==> config.mk <==
export PLATFORM = asap7
export DESIGN_NAME = dmem_arbiter
export DESIGN_NICKNAME = d
export VERILOG_FILES = /design/src/rtl/dmem_arbiter.sv
export SDC_FILE = /design/constraint.sdc
export NUM_CORES = 1
export LEC_CHECK = 0
export BUFFER_PORTS_ARGS = -buffer_cell BUFx3_ASAP7_75t_R
export CORE_ASPECT_RATIO = 0.8
export CORE_MARGIN = 1.2
export CORE_UTILIZATION = 35
export CORNER = BC
export CTS_CLUSTER_DIAMETER = 8
export DETAILED_ROUTE_END_ITERATION = 6
export GPL_ROUTABILITY_DRIVEN = 0
export HOLD_SLACK_MARGIN = 3.0
export PLACE_DENSITY_LB_ADDON = 0.08
export SLEW_MARGIN = 20
export SYNTH_ARGS = -nofsm -noshare
export SYNTH_HDL_FRONTEND = slang
export SYNTH_SLANG_ARGS = --single-unit
==> constraint.sdc <==
# times in ps, capacitances in fF
create_clock -name Clk -period 377 [get_ports Clk]
set_clock_uncertainty 20 [all_clocks]
set_input_delay 75.4 -clock Clk [delete_from_list [all_inputs] [get_ports Clk]]
set_output_delay 75.4 -clock Clk [all_outputs]
set_load 1 [all_outputs]
==> src/rtl/dmem_arbiter.sv <==
// Two-requester arbiter for the single-port data memory: CPU has fixed priority,
// DMA gets a forced grant after MAX_WAIT blocked cycles; read data is tagged to its owner.
module dmem_arbiter #(
  parameter int unsigned ADDR_W   = 32,
  parameter int unsigned DATA_W   = 32,
  parameter int unsigned MAX_WAIT = 4,
  parameter int unsigned CNT_W    = 3
) (
  input  logic              Clk,
  input  logic              Rst_n,
  input  logic              CpuReq,
  input  logic              CpuWe,
  input  logic [ADDR_W-1:0] CpuAddr,
  input  logic [DATA_W-1:0] CpuWrData,
  output logic              CpuGnt,
  output logic              CpuStall,
  output logic              CpuRdValid,
  output logic [DATA_W-1:0] CpuRdData,
  input  logic              DmaReq,
  input  logic              DmaWe,
  input  logic [ADDR_W-1:0] DmaAddr,
  input  logic [DATA_W-1:0] DmaWrData,
  output logic              DmaGnt,
  output logic              DmaRdValid,
  output logic [DATA_W-1:0] DmaRdData,
  output logic [ADDR_W-1:0] DmemAddr,
  output logic              DmemWrite,
  output logic [DATA_W-1:0] DmemWrData,
  input  logic [DATA_W-1:0] DmemRdData
);

  typedef enum logic [1:0] {
    OWN_NONE,
    OWN_CPU,
    OWN_DMA
  } owner_t;

  localparam logic [CNT_W-1:0] MaxWaitC = CNT_W'(MAX_WAIT);

  owner_t           RdOwner;
  logic [CNT_W-1:0] WaitCnt;
  logic             Force;

  always_comb begin
    Force    = DmaReq && (WaitCnt >= MaxWaitC);
    DmaGnt   = DmaReq & (~CpuReq | Force);
    CpuGnt   = CpuReq & ~DmaGnt;
    CpuStall = CpuReq & ~CpuGnt;
    if (DmaGnt) begin
      DmemAddr   = DmaAddr;
      DmemWrData = DmaWrData;
      DmemWrite  = DmaWe;
    end else begin
      DmemAddr   = CpuAddr;
      DmemWrData = CpuWrData;
      DmemWrite  = CpuGnt & CpuWe;
    end
  end

  always_ff @(posedge Clk or negedge Rst_n) begin
    if (!Rst_n) begin
      WaitCnt <= '0;
      RdOwner <= OWN_NONE;
    end else begin
      if (DmaGnt || !DmaReq)
        WaitCnt <= '0;
      else if (WaitCnt < MaxWaitC)
        WaitCnt <= WaitCnt + CNT_W'(1);

      if (CpuGnt && !CpuWe)
        RdOwner <= OWN_CPU;
      else if (DmaGnt && !DmaWe)
        RdOwner <= OWN_DMA;
      else
        RdOwner <= OWN_NONE;
    end
  end

  // Valids decode the registered owner; data is passed through and qualified by them.
  assign CpuRdValid = (RdOwner == OWN_CPU);
  assign DmaRdValid = (RdOwner == OWN_DMA);
  assign CpuRdData  = DmemRdData;
  assign DmaRdData  = DmemRdData;

endmodule

Word-level counts from Yosys, hierarchy flattened
Cells that the tools add are included.

Flip-flop bits (word level): 5. Input bits: 166. Logic and storage cells: 30.

Equality and inequality tests: 2. Muxes and demuxes: 7. Order comparisons: 2. Add/subtract/negate cells: 1. Bitwise gates (word level): 8. Reductions and logical operators: 8.

Operator list (count): $mux 32 (2); $mux 3 (2); $and 1x1->1 (4); $mux 2 (2); $add 3x1->3 const B (1); $ge 3x3->1 const B (1); $logic_and 1x1->1 (3); $logic_not 1->1 (3); $lt 3x3->1 const B (1); $not 1->1 (3); $eq 2x1->1 const B (1); $eq 2x2->1 const B (1); $reduce_bool 2->1 (1); $logic_or 1x1->1 (1); $mux 1 (1); $or 1x1->1 (1).

Logic depth before layout (Yosys ltp)
Gate-level depths: netlist of the first run.

Word-level depth: 8. Gate-level depth with buffers: 5.

Worst setup path after synthesis of the first run
OpenSTA, ideal clock, no wires.

Path kind: input to output. Start: input port DmaReq. End: output port DmemAddr[10]. Setup slack: 131.3 ps. Path buffers: 2. Stages on the path: 5. Arrival: 150.3 ps. Required time: 281.6 ps. Cells stage by stage: INVx2 AO21x2 BUFx6f BUFx4f AO21x2.

Word-level cells in the longest chain between the ends: 4.

RTL lines: start: declaration (line 19) `input logic DmaReq,`; $logic_and 1x1->1 (line 45) `Force = DmaReq && (WaitCnt >= MaxWaitC);`; $or 1x1->1 (line 46) `DmaGnt = DmaReq & (~CpuReq | Force);`; $and 1x1->1 (*) (line 46); $mux 32 (*) (line 49) `if (DmaGnt) begin`; end: declaration (line 26) `output logic [ADDR_W-1:0] DmemAddr,`.

Mark *: on every way between the ends. The rest lies on a longest branch, timed or not.

Worst setup path after layout of the first run
Start: register WaitCnt[2]. End: output port DmemWrData[28].

Word-level cells in the longest chain between the ends: 5.

RTL lines: start: declaration (line 41) `logic [CNT_W-1:0] WaitCnt;`; start signal: assignment (line 68) `WaitCnt <= WaitCnt + CNT_W'(1);`; $ge 3x3->1 (line 45); $logic_and 1x1->1 (line 45); $or 1x1->1 (line 46); $and 1x1->1 (line 46); $mux 32 (line 49); end: declaration (line 28) `output logic [DATA_W-1:0] DmemWrData,`.

No other way between the ends.

==> impl_metrics.env, run 1 <==
export IMPL_hpwl_um=776
export IMPL_core_area_sq_um=68.1
export IMPL_r2r_end="RdOwner[1]"
export IMPL_wl_m4_um=192
export IMPL_ff2ff_setup_slack_ps=219
export IMPL_grt_pass1_wl_um=1360
export IMPL_grt_start_max_net_pins=40
export IMPL_crit_fanout=36
export IMPL_cts_buffers_inserted=3
export IMPL_insertion_delay_ps=26
export IMPL_synthTopCellsByArea="OA211x2 30%, BUFx2 22%, AO21x2 21%, DFFASRHQNx1 7.6%, BUFx6f 5.3%"
export IMPL_io_buffers=203
export IMPL_period_needed_ps=327
export IMPL_synthCells=244
export IMPL_synth_distinct_cells=18
export IMPL_final_period_utilization=0.868
export IMPL_clk_pin_slew_ps=9
export IMPL_ys_ff_latch=5
export IMPL_timing_hold_violations_final=0
export IMPL_ios=300
export IMPL_area_growth_pct=51.8
export IMPL_cts_resized=0
export IMPL_ys_seq_area_frac=0.0761
export IMPL_synth_most_common_cell="BUFx2"
export IMPL_drt_antenna_violating_nets=0
export IMPL_vias_per_cell=6.90
export IMPL_critPathKind="flip-flop to output pin"
export IMPL_fp_dieW_um=11.8
export IMPL_vdd_drop_max_mv=0.819
export IMPL_hold_class="input port to asynchronous set/reset pin"
export IMPL_async_reset_ff_frac=1.00
export IMPL_grt_overflow=0
export IMPL_drc_errors=0
export IMPL_synth_common_cells="75 x BUFx2, 64 x OA211x2, 51 x AO21x2, 14 x AO21x1, 9 x BUFx6f"
export IMPL_postRouteWirelength_um=929
export IMPL_cts_htree_levels=1
export IMPL_start_util=0.366
export IMPL_synth_ff_type="DFFASRHQNx1"
export IMPL_crit_required_ps=282
export IMPL_synth_top_area_frac=0.300
export IMPL_num_rows=27
export IMPL_setup_violations_final=0
export IMPL_rsz0062_at_grt="false"
export IMPL_final_layout_size_suffix_gt1_frac=0.908
export IMPL_dpl_cell_area_sq_um=37.5
export IMPL_max_freq_ghz=3.06
export IMPL_yosysTopAreaCell="OA211x2"
export IMPL_m3_length_um=323
export IMPL_layout_nets=537
export IMPL_die_area_sq_um=118
export IMPL_maxSlewViolCount=0
export IMPL_finalSetupTns_ps=0
export IMPL_cts_repair_timing_setup_buffer_count=0
export IMPL_leakage_nw=25.1
export IMPL_fin_hold_ws_ps=21.7
export IMPL_grt_pass1_vias=2661
export IMPL_first_iter_violations=55
export IMPL_cts_path_max_buffers=2
export IMPL_yosysWarningCount=1
export IMPL_r2r_start="WaitCnt[2]"
export IMPL_wl_per_cell_um=2.19
export IMPL_status="finished clean"
export IMPL_cap_viol_max_count=0
export IMPL_dr_pass1_iters=4
export IMPL_cts_sinks=5
export IMPL_vias=2925
export IMPL_clockRootBuffer="BUFx2"
export IMPL_diodes=0
export IMPL_wl_m2_um=295
export IMPL_final_util=0.555
export IMPL_arrival_ps=232
export IMPL_cp_end_kind="output pin"
export IMPL_r2r_cells=3
export IMPL_tightest_slew_ps=83.1
export IMPL_final_area_sq_um=37.8
export IMPL_synth_cell_area_sq_um=24.9
export IMPL_postCtsHoldBufs=0
export IMPL_final_fill_count=373
export IMPL_tritoncts="done"
export IMPL_synth_area_per_cell_sq_um=0.102
export IMPL_track_usage=0.0895
export IMPL_critPathLaunchType="flip-flop"
export IMPL_slew_headroom=0.740
export IMPL_power_per_cell_area_nw_per_um2=4480
export IMPL_die_h_um=9.95
export IMPL_power_w=0.000169
## layout make-up
cell class | instances | area [sq um] | area share
Tap cell | 54 | 1.57 | 0.0416
Sequential cell | 5 | 1.90 | 0.0501
Inverter | 6 | 0.321 | 0.00848
Clock buffer | 4 | 0.292 | 0.00771
Timing Repair Buffer | 209 | 18.4 | 0.487
Multi-Input combinational cell | 141 | 15.1 | 0.400
Tie cell | 5 | 0.219 | 0.00578
## placed cells by master (no fill, tap or decap)
master,n
BUFx3,207
OA211x2,64
AO21x2,51
AO21x1,14
DFFASRHQNx1,5
TIEHIx1,5
INVx2,4
BUFx2,4
AND4x1,3
NOR2x1,3
INVx1,2
AND2x2,2
BUFx6f,2
OA21x2,1
XOR2x2,1
AND3x1,1
AO22x1,1
## per-stage QoR
stage	instances	setup slack (ps)
after floorplan	248	131
after CTS	424	60.6
final	424	49.7
after global routing	424	43.3
after global placement	420	68.3
after detailed placement	420	65.8
## worst max-delay path by stage
| stage | start | to | slack (ps) | depth (start not counted) |
|---|---|---|---|---|
| 5_1_grt | WaitCnt[2] | DmemWrData[28] | 43 | 5 |
| 6_report | WaitCnt[2] | DmemWrData[28] | 50 | 5 |
| 3_5_place_dp | DmaReq | DmemAddr[21] | 66 | 6 |
| 3_3_place_gp | DmaReq | DmemAddr[23] | 68 | 6 |
| 2_1_floorplan | DmaReq | DmemAddr[10] | 131 | 5 |
| 4_1_cts | WaitCnt[2] | DmemWrData[28] | 61 | 5 |
## registers in the layout, indices dropped and copies added (netlist names)
register / cells
WaitCnt: 3
RdOwner: 2
## logic make-up (layout without fill, tap and decap cells)
family                    after synthesis  after routing  share of synthesized area
AOI/OAI and AO/OA                     131            131                      0.567
buffers and inverters                  97            219                      0.315
and+or+nand+nor                         9              9                     0.0334
DFF                                     5              5                     0.0761
other                                   1              5                    0.00176
xor gates and xnor gates                1              1                    0.00644
## power by group
group | total, W | internal, W | switching (W)
Sequential | 0.0000140 | 0.0000134 | 0.000000580
Combinational | 0.000133 | 0.0000927 | 0.0000402
Clock | 0.0000224 | 0.0000139 | 0.00000854
Total | 0.000169 | 0.000120 | 0.0000493
## layer usage
layer | share of wire | global-route usage | vias up
M7 | 0 | 0 | -
M2 | 0.32 | 0.185 | 1349
M1 | - | - | 1083
M4 | 0.21 | 0.0712 | 142
M3 | 0.35 | 0.130 | 300
M5 | 0.11 | 0.0546 | 51
M6 | 0.017 | 0.0161 | 0
## critical path, stage by stage, from the launching register on
cell and delay, ps:
DFFASRHQNx1 55, INVx2 35, BUFx6f 34, OA211x2 31, AO21x2 19, BUFx3 13
(Power assumes the default switching activity.)
==> run 2, diff against run 1 <==
CELL_PAD_IN_SITES_DETAIL_PLACEMENT = 0   (was unset)
CELL_PAD_IN_SITES_GLOBAL_PLACEMENT = 1   (was unset)
CORE_UTILIZATION = 21   (was 35)
==> run 2 against run 1 <==
- setup slack gained 3.6 ps
- highest routed layer unchanged
- critical path type is now input port to output pin
- worst hold slack lost 7.6 ps
- fmax grew 1.1%
- die area grew 50%
- sequential power is essentially flat
- first-iteration DRC count grew 76%
- final cell count grew 3.8%
==> impl_metrics.env, run 2 (synthesis results as in run 1) <==
export IMPL_grt_overflow=0
export IMPL_wl_per_cell_um=2.25
export IMPL_grt_pass1_wl_um=1450
export IMPL_pre_cts_ws_ps=63.0
export IMPL_hpwl_um=814
export IMPL_layout_commonest_cell="BUFx3"
export IMPL_cts_path_max_buffers=2
export IMPL_max_freq_ghz=3.09
export IMPL_slew_headroom=0.759
export IMPL_multi_input_area_sq_um=15.1
export IMPL_clk_pin_slew_ps=9
export IMPL_r2r_start="WaitCnt[2]"
export IMPL_core_area_sq_um=114
export IMPL_clockRootBuffer="BUFx4"
export IMPL_top_regs="WaitCnt: 3 flops, RdOwner: 2 flops"
export IMPL_fin_hold_ws_ps=14.0
export IMPL_vias_per_cell=6.59
export IMPL_grt_pass1_vias=2779
export IMPL_cts_resized=0
export IMPL_drc_errors=0
export IMPL_grt_start_max_net_pins=36
export IMPL_die_h_um=12.1
export IMPL_rsz0062_at_grt="false"
export IMPL_status="finished clean"
export IMPL_vias=2898
export IMPL_cp_startpoint="CpuReq"
export IMPL_arrival_ps=228
export IMPL_ff2ff_setup_slack_ps=223
export IMPL_timing_hold_violations_final=0
export IMPL_critPathLaunchType="input port"
export IMPL_postCtsHoldBufs=0
export IMPL_fin_ws_ps=53.3
export IMPL_track_usage=0.0634
export IMPL_layout_nets=537
export IMPL_start_util=0.218
export IMPL_crit_fanout=34
export IMPL_vdd_drop_max_mv=1.35
export IMPL_critPathKind="input port to output pin"
export IMPL_cap_viol_max_count=0
export IMPL_cts_repair_timing_setup_buffer_count=0
export IMPL_die_area_sq_um=177
export IMPL_tritoncts="done"
export IMPL_period_needed_ps=324
export IMPL_r2r_end="RdOwner[1]"
export IMPL_cp_end_kind="output pin"
export IMPL_leakage_nw=25.2
export IMPL_cts_htree_levels=1
export IMPL_dr_pass1_iters=4
export IMPL_r2r_cells=3
export IMPL_io_buffers=203
export IMPL_hold_class="input port to asynchronous set/reset pin"
export IMPL_final_layout_size_suffix_gt1_frac=0.908
export IMPL_dpl_cell_area_sq_um=38.0
export IMPL_final_fill_count=620
export IMPL_tightest_slew_ps=77.1
export IMPL_area_growth_pct=54.0
export IMPL_final_period_utilization=0.859
export IMPL_finalSetupTns_ps=0
export IMPL_top_register="WaitCnt"
export IMPL_postRouteWirelength_um=992
export IMPL_power_per_cell_area_nw_per_um2=4640
export IMPL_setup_violations_final=0
export IMPL_maxSlewViolCount=0
export IMPL_ios=300
export IMPL_first_iter_violations=97
export IMPL_drt_antenna_violating_nets=0
export IMPL_cts_sinks=5
export IMPL_fp_dieW_um=14.6
export IMPL_largest_reg_flops=3
export IMPL_num_rows=35
export IMPL_regArea_sq_um=1.90
export IMPL_insertion_delay_ps=34
export IMPL_final_area_sq_um=38.4
export IMPL_cts_buffers_inserted=3
export IMPL_power_w=0.000178
export IMPL_crit_required_ps=282
export IMPL_diodes=0
export IMPL_layout_common_cells="207 x BUFx3, 64 x OA211x2, 51 x AO21x2"
[run 2: cell count changes in the layout (fill, tap and decap cells not counted)]
cell | before | now
BUFx2 | 4 | 1
BUFx4 | 0 | 3
[run 2: worst max path at each step]
stage	endpoint	slack, ps	depth (start not counted)
4_1_cts	DmemWrData[17]	63	6
2_1_floorplan	DmemAddr[10]	131	5
6_report	DmemWrData[17]	53	6
3_3_place_gp	DmemWrData[27]	64	6
5_1_grt	DmemWrData[18]	49	6
3_5_place_dp	DmemWrData[17]	63	6
[run 2: metal layers]
metal	part of all wire	global-route usage	routed length [um]
M2	0.38	0.138	372
M3	0.32	0.0853	314
M4	0.18	0.0503	174
M5	0.12	0.0411	118
M6	0.012	0.00985	12
M7	0	0	0
[run 2: power breakdown]
group	total, W	internal [W]	switching, W
Combinational	0.000133	0.0000927	0.0000403
Clock	0.0000310	0.0000222	0.00000876
Sequential	0.0000141	0.0000134	0.000000624
[run 2: area by class of cell]
class | instances | area share
flip-flops and latches | 5 | 0.0494
multi-input cells | 141 | 0.394
tie cells | 5 | 0.00570
clock buffers | 4 | 0.00988
inverters | 6 | 0.00836
repair buffers | 209 | 0.479
well taps | 70 | 0.0532
[run 2: metrics by stage]
| stage | utilization | instances |
|---|---|---|
| 2_1_floorplan | - | 248 |
| 3_3_place_gp | 0.332 | 436 |
| 3_5_place_dp | 0.332 | 436 |
| 4_1_cts | 0.336 | 440 |
| 5_1_grt | 0.336 | 440 |
| 6_report | 0.336 | 440 |
[run 2: worst max-delay path, cell delays in order]
cell and delay, ps:
BUFx3 14, INVx2 26, BUFx6f 30, OA211x2 30, AO21x2 18, BUFx3 13
==> run 3, diff against run 2 <==
RECOVER_POWER = 50   (was unset)
SETUP_SLACK_MARGIN = 5.0   (was unset)
==> run 3 against run 2 <==
- routed wire length rose by 0.10%
- worst hold slack improved by 2.2 ps
- combinational power barely moved
- sequential power barely moved
- critical path depth fell by 1
- global-route usage did not move
- cell area fell by 0.27%
- critical path type unchanged
- largest cell class unchanged
- highest routed layer unchanged
==> impl_metrics.env, run 3 (synthesis results as in run 1) <==
export IMPL_cts_resized=0
export IMPL_core_area_sq_um=114
export IMPL_wl_per_cell_um=2.26
export IMPL_cts_repair_timing_setup_buffer_count=0
export IMPL_crit_fanout=35
export IMPL_num_rows=35
export IMPL_ios=300
export IMPL_rsz0062_at_grt="false"
export IMPL_cts_htree_levels=1
export IMPL_vias=2898
export IMPL_layout_common_cells="205 x BUFx3, 64 x OA211x2, 51 x AO21x2"
export IMPL_power_per_cell_area_nw_per_um2=4640
export IMPL_hold_class="input port to asynchronous set/reset pin"
export IMPL_power_w=0.000178
export IMPL_die_area_sq_um=177
export IMPL_largest_reg_flops=3
export IMPL_setup_violations_final=0
export IMPL_top_register="WaitCnt"
export IMPL_critPathKind="input port to output pin"
export IMPL_start_util=0.218
export IMPL_crit_required_ps=282
export IMPL_critPathLaunchType="input port"
export IMPL_drt_antenna_violating_nets=0
export IMPL_postRouteWirelength_um=993
export IMPL_fp_dieW_um=14.6
export IMPL_dr_pass1_iters=4
export IMPL_drc_errors=0
export IMPL_tritoncts="done"
export IMPL_layout_nets=537
export IMPL_clk_pin_slew_ps=9
export IMPL_first_iter_violations=97
export IMPL_clockRootBuffer="BUFx4"
export IMPL_track_usage=0.0634
export IMPL_timing_hold_violations_final=0
export IMPL_leakage_nw=25.1
export IMPL_diodes=0
export IMPL_tightest_slew_ps=80.8
export IMPL_finalSetupTns_ps=0
export IMPL_final_layout_size_suffix_gt1_frac=0.908
export IMPL_grt_pass1_vias=2779
export IMPL_io_buffers=203
export IMPL_cts_path_max_buffers=2
export IMPL_area_growth_pct=53.6
export IMPL_vias_per_cell=6.59
export IMPL_status="finished clean"
export IMPL_vdd_drop_max_mv=1.28
export IMPL_max_freq_ghz=2.97
export IMPL_grt_overflow=0
export IMPL_final_fill_count=620
export IMPL_multi_input_area_sq_um=15.1
export IMPL_maxSlewViolCount=0
export IMPL_regArea_sq_um=1.90
export IMPL_top_regs="WaitCnt: 3 flops, RdOwner: 2 flops"
export IMPL_insertion_delay_ps=34
export IMPL_arrival_ps=241
export IMPL_slew_headroom=0.748
export IMPL_period_needed_ps=337
export IMPL_hpwl_um=814
export IMPL_cp_end_kind="output pin"
export IMPL_grt_pass1_wl_um=1450
export IMPL_cts_buffers_inserted=3
export IMPL_die_h_um=12.1
export IMPL_cts_sinks=5
export IMPL_cap_viol_max_count=0
export IMPL_layout_commonest_cell="BUFx3"
export IMPL_postCtsHoldBufs=0
export IMPL_grt_start_max_net_pins=36
export IMPL_final_period_utilization=0.893
-- run 3: report_power, final --
part	leakage [nW]	internal [W]	total [W]	switching, W
registers	0.525	0.0000134	0.0000141	0.000000624
logic	24.3	0.0000923	0.000133	0.0000402
clock network	0.272	0.0000222	0.0000309	0.00000871
total	25.1	0.000128	0.000178	0.0000496
-- run 3: worst max-delay path, stage by stage --
cell,delay (ps)
BUFx2,30
BUFx2,48
OA211x2,46
AO21x2,18
BUFx3,13
-- run 3: path summary, 6_finish.rpt --
kind / slack, ps / from / endpoint / cells past startpoint
worst max-delay path: 40 / DmaReq / DmemAddr[23] / 5
worst min-delay path: 16 / Rst_n / RdOwner[0] / 1
worst max register to register: 223 / WaitCnt[2] / RdOwner[1] / 3
worst min register to register: 32 / WaitCnt[0] / WaitCnt[0] / 1
max in group asynchronous: 310 / Rst_n / WaitCnt[2] / 1
min in group Clk: 28 / DmaWe / RdOwner[1] / 2
-- run 3: through the flow --
step / cells / util / cell area (sq um) / worst slack [ps] / hold slack, ps
final: 440 / 0.335 / 38.3 / 40.4 / 16.2
after global placement: 436 / 0.332 / 38.0 / 63.8 / 32.3
after CTS: 440 / 0.336 / 38.4 / 62.7 / 13.9
after floorplan: 248 / - / 25.1 / 131 / 28.9
after detailed placement: 436 / 0.332 / 38.0 / 63.0 / 32.2
after global routing: 440 / 0.335 / 38.3 / 31.4 / 15.9
-- run 3: layout make-up --
class                           instances  share of cell area
Timing Repair Buffer                  209               0.478
Tap cell                               70              0.0533
Inverter                                6             0.00838
Multi-Input combinational cell        141               0.395
Sequential cell                         5              0.0495
Clock buffer                            4             0.00990
Tie cell                                5             0.00571
-- run 3: per-layer routing --
layer | wire length, um | share of wire | global-route usage | vias up
M1 | - | - | - | 1083
M2 | 372 | 0.37 | 0.138 | 1391
M3 | 314 | 0.32 | 0.0853 | 251
M4 | 174 | 0.18 | 0.0503 | 125
M5 | 118 | 0.12 | 0.0411 | 48
M6 | 12 | 0.012 | 0.00985 | 0
M7 | 0 | 0 | 0 | -
